## src/rtl/bc_pkg.sv

```systemverilog
// Shared types and constants for the Bulls and Cows scoring engine.
// Digit position 0 is the most significant nibble of a 16-bit word.
package bc_pkg;
  localparam int         NUM_DIGITS = 4;
  localparam logic [3:0] DIGIT_MAX  = 4'd9;
  localparam logic [3:0] NULL_DIGIT = 4'hF;

  typedef logic [3:0] digit_t;

  typedef enum logic [1:0] {IDLE, CHECK, SCORE, DONE} state_t;

  function automatic digit_t get_digit(input logic [15:0] word, input logic [1:0] pos);
    logic [15:0] sh;
    sh = word << {pos, 2'b00};
    return sh[15:12];
  endfunction
endpackage

```

## src/rtl/bc_digit_compare.sv

```systemverilog
// Classifies one guess digit against the whole secret as bull, cow or neither.
module bc_digit_compare
  import bc_pkg::*;
(
  input  digit_t      digit,
  input  logic [1:0]  pos,
  input  logic [15:0] secret,
  output logic        is_bull,
  output logic        is_cow
);
  logic any_other;

  always_comb begin
    any_other = 1'b0;
    for (int j = 0; j < NUM_DIGITS; j++) begin
      if (2'(j) != pos && get_digit(secret, 2'(j)) == digit) any_other = 1'b1;
    end
    is_bull = (get_digit(secret, pos) == digit);
    // A bull takes priority so the two flags never assert together.
    is_cow  = !is_bull && any_other;
  end
endmodule

```

## src/rtl/bc_score_engine.sv

```systemverilog
// Scoring sequencer: legality check of the guess, then one position scored per cycle.
// All outputs come straight from registers.
module bc_score_engine
  import bc_pkg::*;
(
  input  logic        clock,
  input  logic        reset,
  input  logic        start,
  input  logic        check_only,
  input  logic [15:0] secret,
  input  logic [15:0] guess,
  output logic        busy,
  output logic        done,
  output logic        valid,
  output logic [2:0]  bulls,
  output logic [2:0]  cows,
  output logic        win
);
  state_t      state_q, state_d;
  logic [1:0]  idx_q, idx_d;
  logic [15:0] secret_q, secret_d;
  logic [15:0] guess_q, guess_d;
  logic        chk_only_q, chk_only_d;
  logic        valid_q, valid_d;
  logic [2:0]  bulls_q, bulls_d;
  logic [2:0]  cows_q, cows_d;
  logic        win_q, win_d;

  logic        legal;
  logic        is_bull, is_cow;

  bc_digit_compare u_cmp (
    .digit   (get_digit(guess_q, idx_q)),
    .pos     (idx_q),
    .secret  (secret_q),
    .is_bull (is_bull),
    .is_cow  (is_cow)
  );

  // Legal: every digit decimal and all four pairwise distinct.
  always_comb begin
    legal = 1'b1;
    for (int i = 0; i < NUM_DIGITS; i++) begin
      if (get_digit(guess_q, 2'(i)) > DIGIT_MAX) legal = 1'b0;
      for (int j = i + 1; j < NUM_DIGITS; j++) begin
        if (get_digit(guess_q, 2'(i)) == get_digit(guess_q, 2'(j))) legal = 1'b0;
      end
    end
  end

  always_comb begin
    state_d    = state_q;
    idx_d      = idx_q;
    secret_d   = secret_q;
    guess_d    = guess_q;
    chk_only_d = chk_only_q;
    valid_d    = valid_q;
    bulls_d    = bulls_q;
    cows_d     = cows_q;
    win_d      = win_q;
    case (state_q)
      IDLE: begin
        if (start) begin
          secret_d   = secret;
          guess_d    = guess;
          chk_only_d = check_only;
          valid_d    = 1'b0;
          bulls_d    = 3'd0;
          cows_d     = 3'd0;
          win_d      = 1'b0;
          state_d    = CHECK;
        end
      end
      CHECK: begin
        valid_d = legal;
        idx_d   = 2'd0;
        state_d = (!legal || chk_only_q) ? DONE : SCORE;
      end
      SCORE: begin
        if (is_bull)     bulls_d = bulls_q + 3'd1;
        else if (is_cow) cows_d  = cows_q + 3'd1;
        idx_d = idx_q + 2'd1;
        if (idx_q == 2'd3) begin
          // win is settled on entry to DONE so it is valid alongside done.
          win_d   = valid_q && (bulls_d == 3'd4);
          state_d = DONE;
        end
      end
      DONE:    state_d = IDLE;
      default: state_d = IDLE;
    endcase
  end

  always_ff @(posedge clock) begin
    if (reset) begin
      state_q    <= IDLE;
      idx_q      <= 2'd0;
      secret_q   <= 16'h0000;
      guess_q    <= 16'h0000;
      chk_only_q <= 1'b0;
      valid_q    <= 1'b0;
      bulls_q    <= 3'd0;
      cows_q     <= 3'd0;
      win_q      <= 1'b0;
    end else begin
      state_q    <= state_d;
      idx_q      <= idx_d;
      secret_q   <= secret_d;
      guess_q    <= guess_d;
      chk_only_q <= chk_only_d;
      valid_q    <= valid_d;
      bulls_q    <= bulls_d;
      cows_q     <= cows_d;
      win_q      <= win_d;
    end
  end

  assign busy  = (state_q != IDLE);
  assign done  = (state_q == DONE);
  assign valid = valid_q;
  assign bulls = bulls_q;
  assign cows  = cows_q;
  assign win   = win_q;
endmodule
```

## config.mk

```make
export PLATFORM = asap7
export DESIGN_NAME = bc_score_engine
export DESIGN_NICKNAME = d
export VERILOG_FILES = /design/src/rtl/bc_pkg.sv /design/src/rtl/bc_digit_compare.sv /design/src/rtl/bc_score_engine.sv
export SDC_FILE = /design/constraint.sdc
export NUM_CORES = 1
export LEC_CHECK = 0
export ABC_AREA = 0
export BUFFER_PORTS_ARGS = -buffer_cell BUFx2_ASAP7_75t_R
export CAP_MARGIN = 30
export CORE_ASPECT_RATIO = 0.8
export CORE_MARGIN = 1
export CORE_UTILIZATION = 55
export CORNER = BC
export DETAILED_ROUTE_END_ITERATION = 10
export PLACE_DENSITY_LB_ADDON = 0.08
export SLEW_MARGIN = 40
export SYNTH_ARGS = -nofsm -noshare
export SYNTH_HDL_FRONTEND = slang
export SYNTH_SLANG_ARGS = --single-unit
```

## constraint.sdc

```tcl
# times in ps, capacitances in fF
create_clock -name clock -period 760 [get_ports clock]
set_input_delay 76 -clock clock [delete_from_list [all_inputs] [get_ports clock]]
set_output_delay 76 -clock clock [all_outputs]
set_load 10 [all_outputs]
```

* Word-level counts from Yosys, hierarchy flattened
Cells that the tools add are included.
** Operators by class
- Reduce and logical (&&, ||, !) cells :: 21
- Equal/unequal tests :: 23
- Add/subtract/negate cells :: 3
- Shift operators :: 2
- Magnitude comparators :: 4
- Muxes and demuxes :: 30
** Operators with widths (count)
- == test 4 bit :: 11
- << shifter 16 x 4 -> 16 bit :: 2
- 2-to-1 mux 1 bit :: 17
- > comparator 4 bit (second input constant) :: 4
- 2-to-1 mux 3 bit :: 5
- one-hot mux 3 bit (2 select lines) :: 2
- nonzero test 2 bit :: 5
- != test 2 bit (second input constant) :: 4
- one-hot mux 2 bit (4 select lines) :: 1
- AND reduction 2 bit :: 4
- adder 3 x 1 -> 3 bit (second input constant) :: 2
- == test 2 bit (second input constant) :: 3
- logical AND 1 bit :: 6
- 2-to-1 mux 2 bit :: 2
- != test 2 bit (first input constant) :: 2
- one-hot mux 1 bit (2 select lines) :: 2
- one-hot mux 2 bit (2 select lines) :: 1
- AND reduction 4 bit :: 1
- == test 3 bit (second input constant) :: 1
- AND reduction 3 bit :: 1
- adder 2 x 1 -> 2 bit (second input constant) :: 1
- == test 2 x 1 -> 1 bit (second input constant) :: 1
- zero test 1 bit :: 2
- zero test 2 bit :: 1
- 2 further kinds :: 2
** Storage, ports and cells
- Input bits :: 36
- Register bits after elaboration :: 45
- Logic and storage cells :: 92

* Logic depth before layout (Yosys ltp)
Gate-level depths: netlist of run 1.
- Depth after elaboration :: 15
- Gate-level depth with buffers :: 11
- Mapped depth without buffers :: 8

* Modules after synthesis
A second synthesis of run 1 with hierarchy kept.
** Unflattened totals
- Cell total of the unflattened synthesis :: 353
- Area, all modules :: 45.096 µm²
** By module, submodules not included
- bc_score_engine :: times used 1, area an instance 37.252 µm², cells each 284
- bc_digit_compare :: times used 1, area an instance 7.844 µm², cells each 69

* Worst setup path before layout of run 1
Ideal clock, no wire load.
- Path kind :: reg-to-reg
- Start point :: reg idx_q[0]
- End point :: reg bulls_q[2] (netlist: bulls[2])
- Buffers on the path :: 3
- Library setup time :: 15.3 ps
- Data arrival time :: 241.4 ps
- Data required time :: 744.7 ps
- Period minus slack after synthesis :: 256.8 ps
- Stages on the path, launching flop included :: 12
- Path slack :: 503.2 ps
- Cells stage by stage :: DFFHQNx1 > BUFx6f > NAND2x1 > OA211x2 > BUFx6f > NOR2x2 > XOR2x2 > OR4x1 > BUFx3 > NOR2x1 > AND5x1 > AO221x1
** On the way
- Longest elaborated chain between the ends :: 5
- Elaborated cells between the ends (all ways) :: 6
- Those cells by class :: eq/ne: 1; shift: 2; mux: 3
** Ends and longest elaborated chain
- from (decl) :: RTL line bc_score_engine.sv:20 : logic [1:0] idx_q, idx_d;
- from (signal assigned) :: RTL line bc_score_engine.sv:107 : idx_q <= idx_d;
- << shifter 16 x 4 -> 16 bit :: RTL line bc_pkg.sv:14 : sh = word << {pos, 2'b00};
- == test 4 bit (*) :: RTL line bc_digit_compare.sv:18 : is_bull = (get_digit(secret, pos) == digit);
- 2-to-1 mux 3 bit (*) :: RTL line bc_score_engine.sv:80 : if (is_bull) bulls_d = bulls_q + 3'd1;
- 2-to-1 mux 3 bit (*) :: RTL line bc_score_engine.sv:61 : case (state_q)
- one-hot mux 3 bit (2 select lines) (*) :: RTL line bc_score_engine.sv:61
- to (signal assigned) :: RTL line bc_score_engine.sv:112 : bulls_q <= bulls_d;
- to (decl) :: RTL line bc_score_engine.sv:25 : logic [2:0] bulls_q, bulls_d;
Every way passes the cells marked *; elsewhere a longest branch is shown, timed or not. The select of a mux whose other input is x is not followed.
A chain may end at the register's enable or synchronous reset.

* Worst setup path in the final report of run 1
- Start point :: reg idx_q[1]
- End point :: reg cows_q[2] (netlist: cows[2])
** On the way
- Longest elaborated chain between the ends :: 10
- Elaborated cells between the ends (all ways) :: 24
- Those cells by class :: eq/ne: 10; shift: 2; mux: 4; reduce/logical: 8
** Ends and longest elaborated chain
- << shifter 16 x 4 -> 16 bit :: RTL line bc_pkg.sv:14
- == test 4 bit :: RTL line bc_digit_compare.sv:16 : if (2'(j) != pos && get_digit(secret, 2'(j)) == digit) any_other = 1'b1;
- logical AND 1 bit :: RTL line bc_digit_compare.sv:16
- 2-to-1 mux 1 bit (4 in a row) :: RTL line bc_digit_compare.sv:16
- logical AND 1 bit :: RTL line bc_digit_compare.sv:20 : is_cow = !is_bull && any_other;
- != test 2 bit (no line)
- AND reduction 4 bit (no line) (*)
- to (signal assigned) :: RTL line bc_score_engine.sv:113 : cows_q <= cows_d;
- to (decl) :: RTL line bc_score_engine.sv:26 : logic [2:0] cows_q, cows_d;
Every way passes the cells marked *; elsewhere a longest branch is shown, timed or not.

==> impl_metrics.toml, run 1 <==
[detailed_routing]
drc = 0
dr.first_iter.drc_count = 112
num_vias = 3454
wl_um = 959
viasPerCell = 7.53
postRouteAntennaNets = 0
first_pass_iters = 4
wl_per_cell_um = 2.09

[die]
die_w_um = 12.4
die-height_um = 10.3
rows = 30
core_area_um2 = 83.5
start_util_pct = 56.8
dieArea_um2 = 128
ios = 46

[final_layout]
drive_gt1_share_pct = 43.6
final_cell_count_no_fill = 459
num_antenna_cells = 0
fin_nets = 434
area_growth_pct = 7.47
fillers = 478

[worst_setup_path]
critPathCaptureType = "flop"
cp-start-kind = "flop"
worstPathRequired_ps = 803
reg2reg_from = "idx_q[1]"
path_class = "reg -> reg"
crit_path_max_fanout = 20
worst_ep_arrival_time_ps = 411
crit_start = "idx_q[1]"

[yosys]
yosysWarnings = 1
ys_async_sr_fraction_pct = 0
synth_nets = 420
synth_area_per_cell_um2 = 0.124
yosysSeqAreaShare_pct = 27.7
synth-seq-cells = 45
yosysUniqueCellTypes = 31
ys.flop_type = "DFFHQNx1"
postSynthCellCount = 384
syn_area_um2 = 47.4

[grt]
overflow = 0
grt_pass1_wl_um = 1550
grt_max_degree = 43
grt_use_total_pct = 9.43
grt_pass1_vias = 3250

[power]
pwr-share-clk_pct = 27.5
vdd_drop_max_uv = 3300
pwr-share-comb_pct = 36.9
switching_share_pct = 31.5
net-switching-power_w = 0.000109
internal-power_w = 0.000237
power_density_mw_per_mm2 = 6790
leakagePower_nw = 34.3
p_seq_share_pct = 35.6

[cts]
cts_inserted_buffers = 5
clock_latency_ps = 44
cts_tree = "done"
cts.repair.resized = 0
hold_buffers = 0
cts_num_sinks = 45
htree_levels = 2
cts_buffer_depth = 2
cts_setup_buffers = 0
clk_pin_slew_worst_paths_ps = 35
root_buffer = "BUFx2"

[timing]
worstMarginPinSlew_ps = 182
skew_ps = 4.06
rsz0062_at_grt = "false"
hold_ws_ps = 42.4
layout_min_cycle_time_ps = 368
max_slew_margin_pct = 43.3
period_share_pct = 48.4
final-setup-viol-count = 0
fmax_mhz = 2720
hold_viol_final = 0
report.final.slew_viol_count = 0
setup_tns_ps = 0

[placed_design]
place_inst = 451
hpwl_um = 689
place_congestion = 0.548
port_buffers = 45

[job]
maxCapViolCount = 0

[worst_hold_path]
hold_path.startpoint = "reset"
hp-class = "in -> reg"

[run_status]
run_status = "finished, final reports clean"
## critical path, stage by stage (launching register included)
cell and delay, ps:
DFFHQNx1 83, INVx1 58, OA211x2 62, NOR2x2 12
XOR2x2 21, OR4x1 49, OA211x2 43, AO21x1 16
OA21x2 16
## layer usage
layer / track usage, % / wire, µm / vias up
M7: 0 / 0 / -
M6: 0 / 0 / 0
M5: 2.56 / 31 / 0
M4: 3.14 / 80 / 36
M3: 18.2 / 459 / 181
M2: 22.1 / 387 / 1877
M1: - / - / 1360
## worst paths after layout
kind,cells after the start,slack (ps),to
max,8,392,cows[2]
min,2,42,bulls[0]
max reg2reg,8,392,cows[2]
min reg2reg,2,51,win
## synthesized netlist by cell type (3+ instances only)
library cell  count  area share, %
AOI21x1           8            2.0
AND4x1            6            1.3
OAI21x1          10            2.5
BUFx6f            4            1.2
AND3x1           13            2.4
INVx1            29            2.7
NAND2x1          38            7.0
XNOR2x2           8            2.7
OR3x1            28            5.2
AO221x1           3           0.92
OA211x2          58             14
XOR2x2           26            8.8
DFFHQNx1         45             28
OR4x1             8            1.7
XNOR2x1           3            1.1
BUFx2            28            4.3
AO21x1           20            3.7
OA21x2            9            1.9
BUFx3             5           0.92
NOR2x1           13            2.4
AND2x2           10            1.8
## cells by family after synthesis
logic type,count (synthesis),share of synthesized area (%)
simple gates,122,23.4
compound gates,112,26.9
buf+inv,68,9.50
flops,45,27.7
xor+xnor,37,12.6
## sequential cells by signal, indices dropped and copies added, names as in the netlist
| signal | count |
|---|---|
| win | 1 |
| guess_q | 16 |
| cows | 3 |
| chk_only_q | 1 |
| bulls | 3 |
| valid | 1 |
| state_q | 2 |
| idx_q | 2 |
| secret_q | 16 |
## power by group through the flow
| stage | combinational (W) | clock, W | sequential (W) |
|---|---|---|---|
| floorplan | 0.000131 | 0 | 0.000114 |
| global placement | 0.000126 | 0 | 0.000127 |
| detailed placement | 0.000127 | 0 | 0.000127 |
| CTS | 0.000127 | 0.0000955 | 0.000123 |
| global route | 0.000133 | 0.0000986 | 0.000125 |
| finish | 0.000128 | 0.0000951 | 0.000123 |
## area by class of cell
| class | count | area (µm²) | area share (%) |
|---|---|---|---|
| inverter | 30 | 1.33 | 2.60 |
| sequential | 45 | 13.1 | 25.8 |
| multi-input combinational | 271 | 29.8 | 58.5 |
| tap | 60 | 1.75 | 3.43 |
| clock buffer | 8 | 1.68 | 3.29 |
| timing repair buffer | 45 | 3.28 | 6.43 |
## placed cells by master, fill, tap and decap left out, types with 2 or more instances in the layout
cell type	synthesis	final
OR4x1	8	8
NAND2x1	38	38
AND4x1	6	6
BUFx24	0	3
BUFx2	28	50
XNOR2x1	3	3
OA211x2	58	58
AOI21x1	8	8
XOR2x2	26	26
OA21x2	9	9
OAI21x1	10	10
AO21x1	20	20
XNOR2x2	8	8
NOR2x1	13	13
DFFHQNx1	45	44
INVx1	29	29
AO221x1	3	3
AND3x1	13	13
OR3x1	28	28
OR2x2	2	2
AND2x2	10	10
AO211x2	2	2
## stage by stage
stage	setup WS [ps]	util [%]	cell area [µm²]	total power, W
after detailed placement	393	59.0	49.3	0.000253
after global placement	396	59.0	49.3	0.000253
after CTS	395	61.0	51.0	0.000346
after global routing	379	61.0	51.0	0.000356
after floorplan	503	-	47.4	0.000245
final	392	61.0	51.0	0.000346
Power figures use the tool's default switching activity.
==> inputs of run 2 (changes only) <==
Settings changed: CORE_UTILIZATION 55 to 53.
Clock period 760 ps to 300 ps, I/O delays scaled along.
==> impl_metrics.toml, run 2 (synthesis results as in run 1) <==
[placed_design]
place_congestion = 0.553
hpwl_um = 714
port_buffers = 45

[grt]
overflow = 0
grt_max_degree = 41
grt_pass1_wl_um = 1600
grt_pass1_vias = 3314
grt_use_total_pct = 9.40

[cts]
clock_latency_ps = 44
cts_tree = "done"
clk_pin_slew_worst_paths_ps = 36
htree_levels = 2
cts.repair.resized = 0
root_buffer = "BUFx2"
cts_inserted_buffers = 5
cts_setup_buffers = 0
cts_num_sinks = 45
cts_buffer_depth = 2

[power]
vdd_drop_max_uv = 10900
power_density_mw_per_mm2 = 16900
leakagePower_nw = 35.7

[detailed_routing]
wl_um = 996
first_pass_iters = 4
wl_m3_um = 465
viasPerCell = 7.44
wl_m2_um = 418
dr.first_iter.drc_count = 75
num_vias = 3540
wl_per_cell_um = 2.09
postRouteAntennaNets = 0
wl_m4_um = 77
drc = 0

[final_layout]
area_growth_pct = 10.3
fin_nets = 449
fin_util_pct = 59.4
reg.largest.list = "guess_q x16, secret_q x16"
num_antenna_cells = 0
fillers = 497
final_common_cell = "OA211x2"
drive_gt1_share_pct = 45.4
most-common-layout-cells = "OA211x2 (58), BUFx2 (54), DFFHQNx1 (45)"

[timing]
hold_viol_final = 0
fmax_mhz = 3450
worstMarginPinSlew_ps = 133
max_slew_margin_pct = 58.4
period_share_pct = 96.5
final-setup-viol-count = 0
rsz0062_at_grt = "false"
setup_tns_ps = 0
report.final.slew_viol_count = 0
layout_min_cycle_time_ps = 290
skew_ps = 4.86

[worst_setup_path]
cp-start-kind = "flop"
critPathCaptureType = "flop"
crit_path_max_fanout = 39
path_class = "reg -> reg"
worstPathCellList = "BUFx6f > NAND2x1 > OA211x2 > NOR2x2 > XOR2x2 > OR4x1 > OA211x2 > AO21x1 > OA21x2"
crit_path_frequent_cell = "OA211x2"
slowest_stage = "OR4x1"
worst_ep_arrival_time_ps = 333
worstPathRequired_ps = 344
cpPeakStageDelay_ps = 50

[worst_hold_path]
hp-class = "in -> reg"

[die]
die_w_um = 12.6
ios = 46
die-height_um = 10.5
start_util_pct = 53.8
core_area_um2 = 88.1
rows = 31
dieArea_um2 = 132

[run_status]
run_status = "finished, final reports clean"

[job]
maxCapViolCount = 0
[run 2: cell count changes in the layout (fill, tap and decap cells not counted)]
cell	previous run	this run
BUFx3	0	10
DFFHQNx1	44	45
DFFHQNx2	1	0
BUFx6f	0	1
BUFx2	50	54
[run 2: per-layer routing]
layer	vias to the layer above	share of wire, %	global-route usage [%]
M2	1927	42	22.6
M4	39	7.7	2.37
M7	-	0	0
M5	0	3.4	2.61
M6	0	0	0
M1	1392	-	-
M3	182	47	18.1
[run 2: final timing paths]
check | start | to | slack [ps] | cells after the start
setup reg to reg | idx_q[0] | cows[1] | 10 | 9
hold / removal | guess[14] | guess_q[14] | 3 | 2
hold reg to reg | win | win | 52 | 2
setup / recovery | idx_q[0] | cows[1] | 10 | 9
[run 2: area by class of cell]
cell class / instances / area [µm²] / share of cell area [%]
multi-input combinational: 271 / 29.8 / 57.0
sequential: 45 / 13.1 / 25.1
timing repair buffer: 60 / 4.59 / 8.77
tap: 62 / 1.81 / 3.45
clock buffer: 8 / 1.68 / 3.20
inverter: 30 / 1.33 / 2.53
[run 2: repair_timing]
item	CTS	global route
hold endpoints to repair	1	3
hold buffers	1	3
setup endpoints to repair	0	0
[run 2: power breakdown]
group | switching, W | internal [W] | leakage [nW]
sequential | 0.0000392 | 0.000260 | 7.29
clock | 0.0000859 | 0.000156 | 1.59
combinational | 0.000153 | 0.000190 | 26.9
[run 2: worst max-delay path, delay by kind of cell (launching register included)]
kind	cells	cell delay, ps
compound gates	4	110
xor+xnor	1	21
buf+inv	1	27
flops	1	43
simple gates	3	80
[run 2: through the flow]
stage | instances | hold WS (ps) | instance area (µm²) | total power (W) | setup slack [ps]
2_1_floorplan | 384 | 41.1 | 47.4 | 0.000621 | 43.2
3_3_place_gp | 464 | 45.7 | 50.4 | 0.000646 | 16.1
3_5_place_dp | 464 | 45.8 | 50.4 | 0.000648 | 13.5
4_1_cts | 473 | 1.75 | 52.1 | 0.000884 | 13.3
5_1_grt | 476 | 0.174 | 52.3 | 0.000909 | 1.33
6_report | 476 | 3.40 | 52.3 | 0.000885 | 10.5
==> inputs of run 3 (changes only) <==
Settings changed: SETUP_SLACK_MARGIN from default to 20.0.
==> impl_metrics.toml, run 3 (synthesis results as in run 1) <==
[detailed_routing]
postRouteAntennaNets = 0
wl_per_cell_um = 2.12
wl_m2_um = 428
wl_um = 1020
dr.first_iter.drc_count = 65
wl_m3_um = 477
num_vias = 3621
viasPerCell = 7.53
drc = 0
first_pass_iters = 3
wl_m4_um = 81

[worst_setup_path]
path_class = "reg -> reg"
worstPathRequired_ps = 344
crit_path_frequent_cell = "OA211x2"
crit_family = "compound AO/OA/AOI/OAI gates"
crit_path_max_fanout = 10
critPathCaptureType = "flop"
worst-path-buf-inv = 2
worst_ep_arrival_time_ps = 316
slowest_stage = "DFFHQNx1"
worstPathCellList = "BUFx10 > NAND2x1 > OA211x2 > BUFx6f > OR3x1 > OA211x2 > AO222x2 > OA211x2 > AO21x1 > OA21x2"
cpPeakStageDelay_ps = 50
cp-start-kind = "flop"

[placed_design]
hpwl_um = 714
place_inst = 464
place_congestion = 0.553
port_buffers = 45
placed_area_um2 = 50.4
place_ws_ps = 13.5

[grt]
grt_max_degree = 41
grt_pass1_wl_um = 1610
grt_use_total_pct = 9.46
grt_pass1_vias = 3327
overflow = 0

[power]
p_seq_share_pct = 33.6
leakagePower_nw = 36.7
internal-power_w = 0.000611
power_density_mw_per_mm2 = 16900
pwr-share-comb_pct = 39.2
pwr-share-clk_pct = 27.2
vdd_drop_max_uv = 11000
switching_share_pct = 31.7
net-switching-power_w = 0.000283

[cts]
cts_inserted_buffers = 5
cts_num_sinks = 45
clock_latency_ps = 45
htree_levels = 2
clk_pin_slew_worst_paths_ps = 36
cts_buffer_depth = 2
root_buffer = "BUFx2"
cts_tree = "done"

[timing]
final-setup-viol-count = 0
rsz0062_at_grt = "false"
fmax_mhz = 3680
report.final.slew_viol_count = 0
hold_viol_final = 0
hold_ws_ps = 3.04
skew_ps = 5.10
period_share_pct = 90.6
setup_tns_ps = 0
layout_min_cycle_time_ps = 272
worstMarginPinSlew_ps = 135
setup_ws_ps = 28.1
max_slew_margin_pct = 57.8

[final_layout]
most-common-layout-cells = "OA211x2 (58), BUFx2 (55), DFFHQNx1 (45)"
postLayoutCellArea_um2 = 53.0
final_cell_count_no_fill = 481
fillers = 490
area_growth_pct = 11.7
reg.largest.list = "guess_q x16, secret_q x16"
final_common_cell = "OA211x2"
num_antenna_cells = 0
fin_nets = 454
drive_gt1_share_pct = 46.8
regArea_um2 = 13.1
multi_input_area_um2 = 29.9

[die]
die_w_um = 12.6
start_util_pct = 53.8
ios = 46
dieArea_um2 = 132
die-height_um = 10.5
rows = 31
core_area_um2 = 88.1

[worst_hold_path]
hp-class = "in -> reg"

[run_status]
run_status = "finished, final reports clean"

[job]
maxCapViolCount = 0
## run 3: cell count changes in the layout (fill, tap and decap cells not counted), sizes merged
cell  before  now
BUF       68   73
## run 3: power by group through the flow
stage / clock network [W] / registers, W / logic [W]
2_1_floorplan: 0 / 0.000289 / 0.000332
3_3_place_gp: 0 / 0.000308 / 0.000338
3_5_place_dp: 0 / 0.000308 / 0.000340
4_1_cts: 0.000244 / 0.000299 / 0.000342
5_1_grt: 0.000251 / 0.000302 / 0.000364
6_report: 0.000243 / 0.000300 / 0.000350
## run 3: metrics by stage
| stage | total power, W | util, % |
|---|---|---|
| finish | 0.000894 | 60.1 |
| global route | 0.000917 | 60.1 |
| CTS | 0.000885 | 59.4 |
| detailed placement | 0.000648 | 57.2 |
| global placement | 0.000646 | 57.2 |
| floorplan | 0.000621 | - |
## run 3: timing repair
item / 4_1_cts / 5_1_grt
hold buffers: 1 / 4
cloned: 0 / 2
gates resized for setup: 1 / 3
pin swaps: 1 / 2
setup endpoints to repair: 5 / 5
setup buffers: 2 / 0
endpoints found under the hold margin: 1 / 4
## run 3: per-layer routing
| layer | vias to the layer above | share of wire (%) | GRT usage (%) |
|---|---|---|---|
| M1 | 1402 | - | - |
| M2 | 1977 | 42 | 22.8 |
| M3 | 205 | 47 | 18.1 |
| M4 | 37 | 7.9 | 2.37 |
| M5 | 0 | 3.3 | 2.61 |
| M6 | 0 | 0 | 0 |
| M7 | - | 0 | 0 |
## run 3: path summary, 6_finish.rpt
| check | startpoint | endpoint | slack [ps] | cells past startpoint |
|---|---|---|---|---|
| worst max-delay path | idx_q[0] | cows[1] | 28 | 10 |
| worst max register to register | idx_q[0] | cows[1] | 28 | 10 |
| worst min-delay path | guess[12] | guess_q[12] | 3 | 2 |
| worst min register to register | win | win | 52 | 2 |
## run 3: area by class of cell
cell class / instances / share of cell area [%]
Timing Repair Buffer: 65 / 9.74
Inverter: 30 / 2.53
Multi-Input combinational cell: 271 / 56.4
Tap cell: 62 / 3.41
Sequential cell: 45 / 24.8
Clock buffer: 8 / 3.16
